===== src/rtl/rock_pkg.sv =====
// Shared types and constants for the rock controller / driver command interface.
package rock_pkg;

    localparam int unsigned AMP_W  = 3;
    localparam int unsigned FREQ_W = 3;

    typedef enum logic [2:0] {
        IDLE,
        FWD,
        DEAD_F,
        REV,
        DEAD_R
    } rock_state_t;

    // Half-swing length in ticks; higher freq codes give shorter swings.
    function automatic int unsigned half_len(input int unsigned base,
                                             input logic [FREQ_W-1:0] f);
        return base * (32'd8 - 32'(f));
    endfunction

endpackage


===== src/rtl/rock_pwm.sv =====
// Free-running PWM counter and duty compare for the cradle H-bridge.
module rock_pwm #(
    parameter int unsigned PWM_BITS = 8
) (
    input  logic                clk,
    input  logic                reset,
    input  logic [PWM_BITS-1:0] duty,
    output logic                pwm
);

    logic [PWM_BITS-1:0] cnt_q, cnt_d;

    assign cnt_d = cnt_q + PWM_BITS'(1);

    always_ff @(posedge clk) begin
        if (!reset) begin
            cnt_q <= '0;
        end else begin
            cnt_q <= cnt_d;
        end
    end

    // Compared against the count the next cycle holds, so the caller can register it.
    assign pwm = (cnt_d < duty);

endmodule


===== src/rtl/rock_driver.sv =====
// Actuator end of the rock command interface: amp/freq codes to a swinging H-bridge drive.
// Optional soft start (amplitude ramp) is enabled by defining ROCK_SOFT_START_EN.
module rock_driver
    import rock_pkg::*;
#(
    parameter int unsigned PWM_BITS   = 8,
    parameter int unsigned HALF_BASE  = 16,
    parameter int unsigned DEAD_TICKS = 2
) (
    input  logic              clk,
    input  logic              reset,
    input  logic              tick,
    input  logic [AMP_W-1:0]  amp,
    input  logic [FREQ_W-1:0] freq,
    output logic              pwm_a,
    output logic              pwm_b,
    output logic              dir,
    output logic              busy,
    output logic              swing_done
);

    localparam int unsigned CntMax = (7 * HALF_BASE > DEAD_TICKS) ? 7 * HALF_BASE : DEAD_TICKS;
    localparam int unsigned CntW   = $clog2(CntMax);
    localparam logic [CntW-1:0] DeadLast = CntW'(DEAD_TICKS - 1);

    rock_state_t       state_q, state_d;
    logic [CntW-1:0]   half_cnt_q, half_cnt_d;
    logic [AMP_W-1:0]  amp_l_q, amp_l_d;
    logic [FREQ_W-1:0] freq_l_q, freq_l_d;
    logic              done_d;
    logic [CntW-1:0]   half_last;
    logic [AMP_W-1:0]  amp_e_d;
    logic [PWM_BITS-1:0] duty;
    logic              pwm;

`ifdef ROCK_SOFT_START_EN
    logic [AMP_W-1:0]  amp_e_q;
`else
    assign amp_e_d = amp_l_d;
`endif

    assign half_last = CntW'(half_len(HALF_BASE, freq_l_q) - 32'd1);

    always_comb begin
        state_d    = state_q;
        half_cnt_d = half_cnt_q;
        amp_l_d    = amp_l_q;
        freq_l_d   = freq_l_q;
        done_d     = 1'b0;
`ifdef ROCK_SOFT_START_EN
        amp_e_d    = amp_e_q;
`endif
        if (tick) begin
            unique case (state_q)
                IDLE: begin
                    if (amp != '0 && freq != '0) begin
                        state_d    = FWD;
                        amp_l_d    = amp;
                        freq_l_d   = freq;
                        half_cnt_d = '0;
`ifdef ROCK_SOFT_START_EN
                        amp_e_d    = AMP_W'(1);
`endif
                    end
                end
                FWD, REV: begin
                    if (half_cnt_q == half_last) begin
                        state_d    = (state_q == FWD) ? DEAD_F : DEAD_R;
                        done_d     = 1'b1;
                        amp_l_d    = amp;
                        freq_l_d   = freq;
                        half_cnt_d = '0;
`ifdef ROCK_SOFT_START_EN
                        // Stop requests skip the ramp and the dead time entirely.
                        if (amp == '0) begin
                            state_d = IDLE;
                            amp_e_d = '0;
                        end else if (amp > amp_e_q) begin
                            amp_e_d = amp_e_q + AMP_W'(1);
                        end else if (amp < amp_e_q) begin
                            amp_e_d = amp_e_q - AMP_W'(1);
                        end
`endif
                    end else begin
                        half_cnt_d = half_cnt_q + CntW'(1);
                    end
                end
                DEAD_F, DEAD_R: begin
                    if (half_cnt_q == DeadLast) begin
                        half_cnt_d = '0;
                        if (amp_l_q == '0 || freq_l_q == '0) begin
                            state_d = IDLE;
                        end else begin
                            state_d = (state_q == DEAD_F) ? REV : FWD;
                        end
                    end else begin
                        half_cnt_d = half_cnt_q + CntW'(1);
                    end
                end
                default: state_d = IDLE;
            endcase
        end
    end

    // Duty tracks the next-cycle amplitude so leg and duty change on the same edge.
    assign duty = PWM_BITS'(amp_e_d) << (PWM_BITS - 3);

    rock_pwm #(
        .PWM_BITS (PWM_BITS)
    ) u_pwm (
        .clk   (clk),
        .reset (reset),
        .duty  (duty),
        .pwm   (pwm)
    );

    always_ff @(posedge clk) begin
        if (!reset) begin
            state_q    <= IDLE;
            half_cnt_q <= '0;
            amp_l_q    <= '0;
            freq_l_q   <= '0;
            pwm_a      <= 1'b0;
            pwm_b      <= 1'b0;
            dir        <= 1'b0;
            busy       <= 1'b0;
            swing_done <= 1'b0;
        end else begin
            state_q    <= state_d;
            half_cnt_q <= half_cnt_d;
            amp_l_q    <= amp_l_d;
            freq_l_q   <= freq_l_d;
            pwm_a      <= (state_d == FWD) && pwm;
            pwm_b      <= (state_d == REV) && pwm;
            dir        <= (state_d == FWD);
            busy       <= (state_d != IDLE);
            swing_done <= done_d;
        end
    end

`ifdef ROCK_SOFT_START_EN
    always_ff @(posedge clk) begin
        if (!reset) begin
            amp_e_q <= '0;
        end else begin
            amp_e_q <= amp_e_d;
        end
    end
`endif

endmodule

===== config.mk =====
export PLATFORM = asap7
export DESIGN_NAME = rock_driver
export DESIGN_NICKNAME = d
export VERILOG_FILES = /design/src/rtl/rock_pkg.sv /design/src/rtl/rock_pwm.sv /design/src/rtl/rock_driver.sv
export SDC_FILE = /design/constraint.sdc
export NUM_CORES = 1
export LEC_CHECK = 0
export BUFFER_PORTS_ARGS = -buffer_cell BUFx2_ASAP7_75t_R
export CAP_MARGIN = 20
export CORE_MARGIN = 1
export CORE_UTILIZATION = 45
export CORNER = BC
export CTS_BUF_LIST = BUFx16f_ASAP7_75t_R
export CTS_CLUSTER_DIAMETER = 20
export DETAILED_ROUTE_END_ITERATION = 8
export PLACE_DENSITY = 0.62
export SYNTH_ARGS = -nofsm -noshare
export SYNTH_HDL_FRONTEND = slang
export SYNTH_SLANG_ARGS = --single-unit

===== constraint.sdc =====
# times in ps, capacitances in fF
create_clock -name clk -period 264 [get_ports clk]
set_input_delay 0 -clock clk [delete_from_list [all_inputs] [get_ports clk]]
set_output_delay 0 -clock clk [all_outputs]
set_load 3 [all_outputs]

**Yosys cells after proc, flatten, opt, wreduce, memory -nomap -nowiden**

Cells that the tools add are included.
W data, S select, Z words.

- Multiplexer cells: 20
- Add/subtract/negate cells: 4
- Equal/unequal tests: 10
- Reductions and logical operators: 17
- $lt $le $gt $ge: 1

Operators with widths:

| kind | number |
|---|---|
| $mux W3 | 10 |
| $mux W7 | 3 |
| $pmux W7 S3 | 1 |
| $pmux W3 S2 | 2 |
| $reduce_bool A3 Y1 | 4 |
| $eq A3 B2 Y1 const B | 3 |
| $logic_not A3 Y1 | 3 |
| $pmux W3 S3 | 1 |
| $add A8 B1 Y8 const B | 1 |
| $lt A8 B8 Y1 | 1 |
| $add A7 B1 Y7 const B | 1 |
| $eq A7 B1 Y1 const B | 1 |
| $eq A7 B7 Y1 | 1 |
| $sub A7 B2 Y7 const B | 1 |
| $eq A3 B1 Y1 const B | 2 |
| $reduce_and A3 Y1 | 2 |
| $mux W2 | 2 |
| $ne A2 B2 Y1 const B | 2 |
| $reduce_and A4 Y1 | 1 |
| $reduce_or A2 Y1 | 2 |
| $eq A3 B3 Y1 const B | 1 |
| $logic_and A1 B1 Y1 | 3 |
| $sub A1 B3 Y3 const A | 1 |
| $reduce_bool A2 Y1 | 1 |
| 2 further kinds | 2 |

- Output and inout port bits: 5
- Logic and storage cells: 62
- Register bits after elaboration: 29

**Logic depth before layout (Yosys ltp)**

Gate-level depths: netlist of run 1.

- Depth in word-level cells: 8
- Mapped depth: 9
- Gate-level depth less buffers: 7

**Modules after synthesis**

Synthesis of run 1 repeated with hierarchy kept, for this count alone.

- Cell total of the unflattened synthesis: 182
- Area, all modules: 24.188 um^2

Modules (own cells, without submodules):

| module | area each (um^2) | instances | sequential area each (um^2) | cells each |
|---|---|---|---|---|
| rock_driver | 17.423 | 1 | 6.124 | 135 |
| rock_pwm | 6.765 | 1 | 2.333 | 47 |

**Worst setup path after synthesis of run 1**

OpenSTA, ideal clock, no wires.

- Path type: register -> register
- Start: register half_cnt_q[1]
- End: register pwm_b
- Data arrival time: 239.3 ps
- Path buffers: 1
- Slack: 17.4 ps
- Cell stages (with the launch flop): 9
- Data required time: 256.7 ps
- Cell sequence: DFFHQNx1 > OR4x2 > OR4x2 > OA22x2 > BUFx6f > AND2x4 > OA221x2 > AO221x1 > AND5x1

- Cells in the longest elaborated chain, start to end: 6
- Elaborated cells on any way between the ends: 12
- Those cells by class: order compare (1); eq/ne (3); mux (7); reduce/logical (1)

RTL lines:

| element | RTL line | RTL |
|---|---|---|
| start, declared | rock_driver.sv:27 | `logic [CntW-1:0] half_cnt_q, half_cnt_d;` |
| start signal, assigned | rock_driver.sv:130 | `half_cnt_q <= half_cnt_d;` |
| $eq A7 B7 Y1 / $eq A7 B1 Y1 (equally long branches) | rock_driver.sv:67, rock_driver.sv:89 |  |
| $mux W3, on equally long branches | rock_driver.sv:67, rock_driver.sv:89 |  |
| $pmux W3 S2 / $pmux W3 S3 (equally long branches) | rock_driver.sv:54 | `unique case (state_q)` |
| $mux W3 | rock_driver.sv:53 | `if (tick) begin` |
| $lt A8 B8 Y1 / $eq A3 B2 Y1 (equally long branches) | rock_pwm.sv:24, rock_driver.sv:134 |  |
| $logic_and A1 B1 Y1 * | rock_driver.sv:134 | `pwm_b <= (state_d == REV) && pwm;` |
| end signal, assigned | rock_driver.sv:134 |  |
| end, declared | rock_driver.sv:16 | `output logic pwm_b,` |

Mark *: on every way between the ends. The rest lies on a longest branch, timed or not.
A chain may end at the register's enable or synchronous reset.

**Worst setup path after layout of run 1**

- Start: register half_cnt_q[2]
- End: register pwm_b

The elaborated chain is that of the path after synthesis.

==> reports/metrics.cfg, run 1 <==
[floorplan]
rows = 26
start_util = 0.462
die_area_sq_um = 84.0
die_x_um = 9.17
pin_count = 14
coreArea_sq_um = 50.0
die_h_um = 9.17

[sta]
rsz0062_at_grt = false
fin_tns_setup_ps = 0
tightestPinTransition_ps = 65.4
max_freq_mhz = 4040
final-hold-violation-count = 0
period_minus_slack_ps = 248
final_max_slew_viol_count = 0
relSlewSlack = 0.796
setup-violations-final = 0
fin_crit_sh = 0.939
finClkSkew_ps = 2.46

[drt]
wl_m2_um = 148
m3WireLength_um = 200
drc = 0
vias = 1614
wl_m4_um = 24
routed_via_density = 6.33
wl_per_cell_um = 1.52
detail_route.first_pass.iterations = 2
finalWirelength_um = 387
first_iter_violations = 48
ant_nets = 0

[critical_path]
crit_end = pwm_b
startpoint = half_cnt_q[2]
critical_path.max_fanout = 11
cp.arrival_ps = 273
critPathLaunchType = flip-flop
endpoint_kind = flip-flop
rr_worst_depth = 7
required_ps = 290
path_class = reg -> reg
r2r-start = half_cnt_q[2]
rrSetupSlack_ps = 16
timing.rr.end = pwm_b

[clock_network]
cts_root_buffer = BUFx16f
clkSinkCount = 29
clk_pin_slew_ps = 8
cts_buffers = 5
postCtsSetupBuffers = 0
clock_latency_ps = 31
cts_tree = built
cts-htree-levels = 2
clk_path_buf_depth = 2
cts-resized-gates = 0

[power_and_ir_drop]
vdd_drop_max_mv = 5.56
power_leakage_nw = 18.0
total_power_w = 0.000535
power.density_nw_per_um2 = 19300
pwr-share-seq = 0.340
power.switching_w = 0.000119
p_int_w = 0.000416
comb_power_share = 0.114
p_clk_frac = 0.546
switching_share = 0.223

[placement]
place_congestion = 0.496
place.port_buffers = 13
place_area_sq_um = 25.4
dp_hpwl_um = 300

[outcome]
outcome = completed

[logic_synthesis]
synth_top_area_frac = 0.366
yosysMostFrequentCell = DFFHQNx1
ys_types = 38
seq_area_frac_synth = 0.366
async_flop_share = 0
syn_avg_cell_area_sq_um = 0.129
yosys.area.top_type = DFFHQNx1
synthCells = 179
synth_commonest_cells = 29 x DFFHQNx1, 26 x INVx1, 11 x AND2x2
synthesis.area_sq_um = 23.1
synth_nets = 188
ys_seq_elements = 29
ys.flop_type = DFFHQNx1
synth.area.top_cells = DFFHQNx1 37%, INVx1 4.9%, AND2x2 4.2%
yosys_warnings = 1

[worst_hold_path]
worstHoldPathType = in -> reg
min-delay-start = freq[0]

[grt]
grt_pass1_vias = 1517
grt_usage = 0.0585
grt_max_degree = 20
grt_overflow = 0
grt_pass1_wl_um = 636

[cells_and_area]
final_nets = 211
fin_util = 0.554
drive_gt1_frac = 0.384
multi_input_area_sq_um = 12.8
n_antenna_cell = 0
seqCellArea_sq_um = 8.46
fill_cells = 255
syn_to_final_growth_pct = 19.9
final_cell_area_sq_um = 27.7

[job]
drv_cap = 0

==> how the worst min path moves through the flow <==
stage	to	cells after the start	slack [ps]
after detailed placement	freq_l_q[0]	2	24
after global routing	freq_l_q[0]	3	2
after CTS	freq_l_q[0]	3	2
final	freq_l_q[0]	3	3
after global placement	freq_l_q[1]	2	24
after floorplan	freq_l_q[0]	1	11
==> what timing repair did <==
action / 4_1_cts / 5_1_grt
endpoints found under the setup margin: 0 / 0
hold buffers: 4 / 0
hold endpoints to repair: 6 / 0
==> layer usage <==
metal  share of wire  up-vias  GRT usage
M5             0.034        0     0.0210
M6                 0        0          0
M3              0.52       75      0.124
M1                 -      664          -
M7                 0        -          0
M4             0.062       17     0.0225
M2              0.38      858      0.115
==> cells in the final DEF, fill, tap and decap left out, drive strengths merged <==
cell type	count
DFFHQN	29
OA211	6
AOI22	1
OR3	11
AO32	1
OAI22	2
AOI21	5
AOI221	1
OA22	2
XOR2	2
OR4	3
OA221	1
OA33	1
AO33	1
AND3	10
OR2	3
AND2	12
NAND3	2
OR5	1
NOR2	8
AO221	2
BUF	29
AND4	3
AO22	1
OA21	7
AO21	10
NAND2	10
XNOR2	6
OAI21	3
AND5	1
INV	28
OA31	1
==> cell type report <==
type / instances / share of cell area
Tap cell: 52 / 0.0547
Timing Repair Buffer: 23 / 0.0637
Inverter: 26 / 0.0411
Sequential cell: 29 / 0.305
Clock buffer: 6 / 0.0695
Multi-Input combinational cell: 117 / 0.461
Clock inverter: 2 / 0.00474
==> worst max-delay path, cell delays in order (launching register included) <==
cell and delay [ps]:
DFFHQNx1 45, OR4x2 40, OR4x2 32, OA22x2 31, OA22x2 26, OA221x2 23
AO221x1 24, AND5x1 19
==> sequential cells by signal (all words and copies together), names as in the netlist, 3 cells and up <==
register,cells
u_pwm.cnt_q,8
half_cnt_q,7
amp_l_q,3
freq_l_q,3
state_q,3
==> power by group through the flow <==
| stage | Sequential (W) | Clock (W) | Combinational [W] |
|---|---|---|---|
| floorplan | 0.000185 | 0 | 0.0000528 |
| global placement | 0.000185 | 0 | 0.0000595 |
| detailed placement | 0.000185 | 0 | 0.0000599 |
| CTS | 0.000182 | 0.000295 | 0.0000615 |
| global route | 0.000182 | 0.000301 | 0.0000637 |
| finish | 0.000182 | 0.000292 | 0.0000612 |
==> through the flow <==
| step | hold slack [ps] | std cells | worst slack [ps] |
|---|---|---|---|
| after floorplan | 11.1 | 179 | 17.4 |
| after global placement | 23.6 | 243 | 18.5 |
| after detailed placement | 23.9 | 243 | 16.9 |
| after CTS | 2.25 | 255 | 17.6 |
| after global routing | 2.37 | 255 | 12.1 |
| final | 2.60 | 255 | 16.2 |
==> logic make-up (layout without fill, tap and decap cells) <==
| kind of cell | after synthesis | in the layout | share of synthesized area |
|---|---|---|---|
| xor+xnor | 8 | 8 | 0.0555 |
| compound gates | 45 | 45 | 0.235 |
| flops | 29 | 29 | 0.366 |
| buf+inv | 33 | 57 | 0.0814 |
| simple gates | 64 | 64 | 0.262 |
Power figures use the tool's default switching activity.
==> run 2: changes to the inputs <==
Settings changed: CORE_MARGIN 1 to 2, GPL_TIMING_DRIVEN set to 0, MAX_ROUTING_LAYER set to M5.
==> run 2 against run 1 <==
Compared with the run above:
- via count down 4.3%
- clock skew down 0.39 ps
- wire length grew 5.4%
- sequential power barely moved
- register-to-register slack worse by 6 ps
- non-clock buffer count is the same
- total power up 0.20%
- critical path depth is 1 higher
- global-route usage down 0.50 points
- critical path type unchanged
==> reports/metrics.cfg, run 2 (synthesis results as in run 1) <==
[drt]
first_iter_violations = 32  ; was 48
vias = 1544  ; was 1614
finalWirelength_um = 408  ; was 387 um
routed_via_density = 6.10  ; was 6.33
drc = 0  ; unchanged
wl_per_cell_um = 1.61  ; was 1.52 um
detail_route.first_pass.iterations = 2  ; unchanged
ant_nets = 0  ; unchanged

[critical_path]
timing.rr.end = pwm_b  ; unchanged
critical_path.max_fanout = 10  ; was 11
rrSetupSlack_ps = 10  ; was 16 ps
endpoint_kind = flip-flop  ; unchanged
r2r-start = half_cnt_q[1]  ; was half_cnt_q[2]
rr_worst_depth = 8  ; was 7
required_ps = 289  ; was 290 ps
cp.arrival_ps = 279  ; was 273 ps
path_class = reg -> reg  ; unchanged
critPathLaunchType = flip-flop  ; unchanged

[floorplan]
coreArea_sq_um = 47.7  ; was 50.0 sq um
rows = 25  ; was 26
pin_count = 14  ; unchanged
die_h_um = 11.2  ; was 9.17 um
start_util = 0.484  ; was 0.462
die_x_um = 11.2  ; was 9.17 um
die_area_sq_um = 125  ; was 84.0 sq um

[sta]
finClkSkew_ps = 2.07  ; was 2.46 ps
fin_crit_sh = 0.961  ; was 0.939
max_freq_mhz = 3940  ; was 4040 MHz
rsz0062_at_grt = false  ; unchanged
hold_slack_ps = 2.83  ; was 2.60 ps
final_max_slew_viol_count = 0  ; unchanged
fin_ws_ps = 10.4  ; was 16.2 ps
fin_tns_setup_ps = 0  ; unchanged
setup-violations-final = 0  ; unchanged
tightestPinTransition_ps = 63.1  ; was 65.4 ps
period_minus_slack_ps = 254  ; was 248 ps
final-hold-violation-count = 0  ; unchanged
relSlewSlack = 0.803  ; was 0.796

[cells_and_area]
reg_top3 = u_pwm.cnt_q (8), half_cnt_q (7)  ; unchanged
fin_util = 0.582  ; was 0.554
fill_cells = 243  ; was 255
top_register = u_pwm.cnt_q  ; unchanged
final_cell_mix = 28 x DFFHQNx1, 26 x INVx1, 18 x BUFx2, 11 x AND2x2  ; was 29 x DFFHQNx1, 26 x INVx1, 17 x BUFx2, 11 x AND2x2
finalNonFillerCells = 253  ; was 255
largest_register_ff_count = 8  ; unchanged
n_antenna_cell = 0  ; unchanged
drive_gt1_frac = 0.389  ; was 0.384
final_nets = 211  ; unchanged
final_common_cell = DFFHQNx1  ; unchanged
syn_to_final_growth_pct = 20.3  ; was 19.9%

[worst_hold_path]
min-delay-start = reset  ; was freq[0]
holdPathEnd = u_pwm.cnt_q[4]  ; was freq_l_q[0]
worstHoldPathType = in -> reg  ; unchanged
min_path_cells = 3  ; unchanged

[job]
drv_cap = 0  ; unchanged

[clock_network]
cts_buffers = 5  ; unchanged
cts-htree-levels = 2  ; unchanged
cts_tree = built  ; unchanged
clk_pin_slew_ps = 8  ; about the same
clkSinkCount = 29  ; unchanged
clk_path_buf_depth = 2  ; unchanged
clock_latency_ps = 31  ; about the same
cts_root_buffer = BUFx16f  ; unchanged

[placement]
dp_cells = 240  ; was 243
place.port_buffers = 11  ; was 13
preCtsSetupSlack_ps = 5.48  ; was 16.9 ps
place_congestion = 0.527  ; was 0.496
dp_hpwl_um = 316  ; was 300 um

[grt]
gr-max-usage-layer = M3  ; unchanged
grt_usage = 0.0535  ; was 0.0585
grt_max_degree = 11  ; was 20
gr-usage-m4 = 0.0171  ; was 0.0225
use_m2 = 0.0762  ; was 0.115
grt_overflow = 0  ; unchanged
grt_use_m3 = 0.0870  ; was 0.124
grt_pass1_vias = 1518  ; was 1517
grt_pass1_wl_um = 652  ; was 636 um

[power_and_ir_drop]
vdd_drop_max_mv = 6.09  ; was 5.56 mV
power.density_nw_per_um2 = 19300  ; about the same
power_leakage_nw = 18.2  ; was 18.0 nW

[outcome]
outcome = completed  ; unchanged

==> run 2: final cells by class <==
class | count | area [sq um] | area share
repair buffers | 16 | 1.18 | 0.0425
plain buffers | 7 | 0.744 | 0.0267
multi-input cells | 117 | 12.8 | 0.459
flip-flops and latches | 29 | 8.47 | 0.305
clock inverters | 2 | 0.117 | 0.00420
well taps | 50 | 1.46 | 0.0524
inverters | 26 | 1.14 | 0.0409
clock buffers | 6 | 1.92 | 0.0692
==> run 2: layer usage <==
layer,up-vias,wire [um]
M3,41,209
M1,664,-
M5,0,22
M6,0,0
M7,-,0
M4,14,17
M2,825,159
==> run 2: critical path, stage by stage (launching register included) <==
cell and delay [ps]:
DFFHQNx1 47, OR4x2 41, OR4x2 36, OA22x2 21, BUFx6f 17, AND2x4 15
OA221x2 25, AO221x1 24, AND5x1 19
==> run 2: report_power, final <==
part | internal (W) | switching, W
logic | 0.0000319 | 0.0000314
clock network | 0.000208 | 0.0000824
registers | 0.000177 | 0.00000568
==> run 2: stage by stage <==
stage,cell area (sq um),total power (W)
after floorplan,23.1,0.000238
after global placement,25.4,0.000247
after global routing,27.8,0.000547
final,27.8,0.000536
after CTS,27.7,0.000538
after detailed placement,25.4,0.000247
==> run 2: timing repair <==
action | in CTS | in global routing
setup buffers | 0 | 1
hold endpoints to repair | 7 | 0
resized for setup | 0 | 1
setup endpoints to repair | 0 | 1
hold buffers | 4 | 0
==> run 2: worst max-delay path by stage <==
stage	start	end	slack [ps]	cells after the start
2_1_floorplan	half_cnt_q[1]	pwm_b	17	8
3_3_place_gp	half_cnt_q[0]	pwm_b	6	8
3_5_place_dp	half_cnt_q[1]	pwm_b	5	8
4_1_cts	half_cnt_q[1]	pwm_b	5	8
5_1_grt	half_cnt_q[0]	pwm_b	6	8
6_report	half_cnt_q[1]	pwm_b	10	8
==> run 3: changes to the inputs <==
Settings changed: CORE_UTILIZATION 45 to 55, PLACE_DENSITY 0.62 to 0.73.
==> run 3 against run 2 <==
Compared with the run above:
- fmax is 2.7% lower
- sequential power hardly changed
- die area is 12% lower
- first-iteration DRC count is 3.1% lower
- non-clock buffer count is 1 lower
- clock-buffer cell count is 1 lower
- sequential cell count stayed put
- via count is 5.8% higher
- global-route usage is 0.86 points higher
- highest routed layer unchanged
- cell area is 1.6% lower
- final cell count is 2.0% lower
==> reports/metrics.cfg, run 3 (synthesis results as in run 1) <==
[drt]
first_iter_violations = 31  ; was 32
routed_via_density = 6.59  ; was 6.10
vias = 1634  ; was 1544
finalWirelength_um = 408  ; unchanged
detail_route.first_pass.iterations = 3  ; was 2
drc = 0  ; unchanged
wl_per_cell_um = 1.65  ; was 1.61 um
ant_nets = 0  ; unchanged

[clock_network]
cts_buffers = 5  ; unchanged
cts_root_buffer = BUFx16f  ; unchanged
clk_path_buf_depth = 2  ; unchanged
clkSinkCount = 29  ; unchanged
clock_latency_ps = 31  ; about the same
cts_tree = built  ; unchanged
clk_pin_slew_ps = 8  ; about the same
cts-htree-levels = 2  ; unchanged
postCtsSetupBuffers = 0  ; unchanged

[grt]
grt_pass1_wl_um = 687  ; was 652 um
grt_usage = 0.0621  ; was 0.0535
grt_overflow = 0  ; unchanged
grt_max_degree = 11  ; unchanged
grt_pass1_vias = 1519  ; was 1518

[cells_and_area]
final_cell_mix = 27 x DFFHQNx1, 26 x INVx1, 18 x BUFx2, 11 x AND2x2  ; was 28 x DFFHQNx1, 26 x INVx1, 18 x BUFx2, 11 x AND2x2
reg_top3 = u_pwm.cnt_q (8), half_cnt_q (7)  ; unchanged
finalNonFillerCells = 248  ; was 253
drive_gt1_frac = 0.391  ; was 0.389
syn_to_final_growth_pct = 18.4  ; was 20.3%
final_common_cell = DFFHQNx1  ; unchanged
top_register = u_pwm.cnt_q  ; unchanged
final_nets = 210  ; was 211
largest_register_ff_count = 8  ; unchanged
n_antenna_cell = 0  ; unchanged
fill_cells = 205  ; was 243

[critical_path]
critPathTopFamily = simple AND/OR/NAND/NOR gates  ; unchanged
path_buf_inv = 1  ; unchanged
critical_path.max_fanout = 10  ; unchanged
r2r-start = half_cnt_q[1]  ; unchanged
critPathLaunchType = flip-flop  ; unchanged
rr_worst_depth = 8  ; unchanged
max_stage_delay_ps = 48  ; was 47 ps
startpoint = half_cnt_q[1]  ; unchanged
cp_slowest_cell = DFFHQNx2  ; was DFFHQNx1
cp.arrival_ps = 280  ; was 279 ps
crit_path_frequent_cell = OR4x2  ; unchanged
crit_cells = 8  ; unchanged
required_ps = 283  ; was 289 ps
endpoint_kind = flip-flop  ; unchanged
cp_cell_sequence = OR4x2, OR4x2, OA22x2, BUFx6f, NOR2x1, AO21x1, AO221x1, AND5x1  ; was OR4x2, OR4x2, OA22x2, BUFx6f, AND2x4, OA221x2, AO221x1, AND5x1
path_class = reg -> reg  ; unchanged

[sta]
fin_ws_ps = 3.28  ; was 10.4 ps
final-hold-violation-count = 0  ; unchanged
tightestPinTransition_ps = 62.3  ; was 63.1 ps
relSlewSlack = 0.805  ; was 0.803
fin_crit_sh = 0.988  ; was 0.961
setup-violations-final = 0  ; unchanged
final_max_slew_viol_count = 0  ; unchanged
finClkSkew_ps = 2.19  ; was 2.07 ps
max_freq_mhz = 3840  ; was 3940 MHz
period_minus_slack_ps = 261  ; was 254 ps
fin_tns_setup_ps = 0  ; unchanged
rsz0062_at_grt = false  ; unchanged

[worst_hold_path]
min_path_cells = 3  ; unchanged
min-delay-start = freq[2]  ; was reset
worstHoldPathType = in -> reg  ; unchanged

[floorplan]
rows = 23  ; was 25
start_util = 0.579  ; was 0.484
die_x_um = 10.5  ; was 11.2 um
coreArea_sq_um = 39.9  ; was 47.7 sq um
die_area_sq_um = 110  ; was 125 sq um
pin_count = 14  ; unchanged
die_h_um = 10.5  ; was 11.2 um

[job]
drv_cap = 0  ; unchanged

[power_and_ir_drop]
power.density_nw_per_um2 = 18300  ; was 19300 nW/um^2
vdd_drop_max_mv = 5.79  ; was 6.09 mV
power_leakage_nw = 17.8  ; was 18.2 nW

[placement]
preCtsSetupSlack_ps = 5.63  ; was 5.48 ps
dp_cells = 236  ; was 240
place_congestion = 0.556  ; was 0.527
dp_hpwl_um = 311  ; was 316 um
place.port_buffers = 11  ; unchanged

[outcome]
outcome = completed  ; unchanged

## run 3: path summary, 6_finish.rpt
| kind | end | slack (ps) |
|---|---|---|
| hold / removal | freq_l_q[2] | 4 |
| setup / recovery | pwm_b | 3 |
| setup reg to reg | pwm_b | 3 |
| hold reg to reg | u_pwm.cnt_q[2] | 46 |
## run 3: cell type report
type                       count  area (sq um)  share of cell area
multi-input combinational    117          12.8               0.467
tap                           46          1.34              0.0490
sequential                    29          8.49               0.310
clock buffer                   5          1.60              0.0586
timing repair buffer          15          1.09              0.0400
buffer                         7         0.744              0.0272
inverter                      26          1.14              0.0416
clock inverter                 3         0.175             0.00640
## run 3: worst register-to-register path, stage by stage (launching register included)
cell	delay, ps
DFFHQNx2	48
OR4x2	40
OR4x2	41
OA22x2	24
BUFx6f	17
NOR2x1	10
AO21x1	16
AO221x1	23
AND5x1	30
## run 3: where the power goes
group          switching (W)  internal [W]   total, W  leakage (nW)
clock              0.0000778      0.000175   0.000253          1.73
combinational      0.0000317     0.0000319  0.0000636          11.3
sequential        0.00000566      0.000177   0.000183          4.83
## run 3: timing repair
item / CTS / global route
endpoints found under the setup margin: 0 / 1
gates resized for setup: 0 / 2
hold buffers: 4 / 0
endpoints found under the hold margin: 7 / 0
## run 3: metal layers
layer	routed length [um]	vias to the layer above	global-route usage
M3	216	48	0.0996
M4	20	15	0.0142
M7	0	-	-
M6	0	0	-
M5	17	0	0.0214
M1	-	662	-
M2	153	909	0.0956
## run 3: metrics by stage
| step | cell area [sq um] | util | power [W] | hold WS (ps) |
|---|---|---|---|---|
| 2_1_floorplan | 23.1 | - | 0.000238 | 11.1 |
| 5_1_grt | 27.4 | 0.685 | 0.000510 | 3.58 |
| 3_5_place_dp | 25.3 | 0.633 | 0.000247 | 23.5 |
| 6_report | 27.4 | 0.685 | 0.000499 | 3.99 |
| 3_3_place_gp | 25.3 | 0.633 | 0.000246 | 23.2 |
| 4_1_cts | 27.3 | 0.685 | 0.000501 | 3.13 |
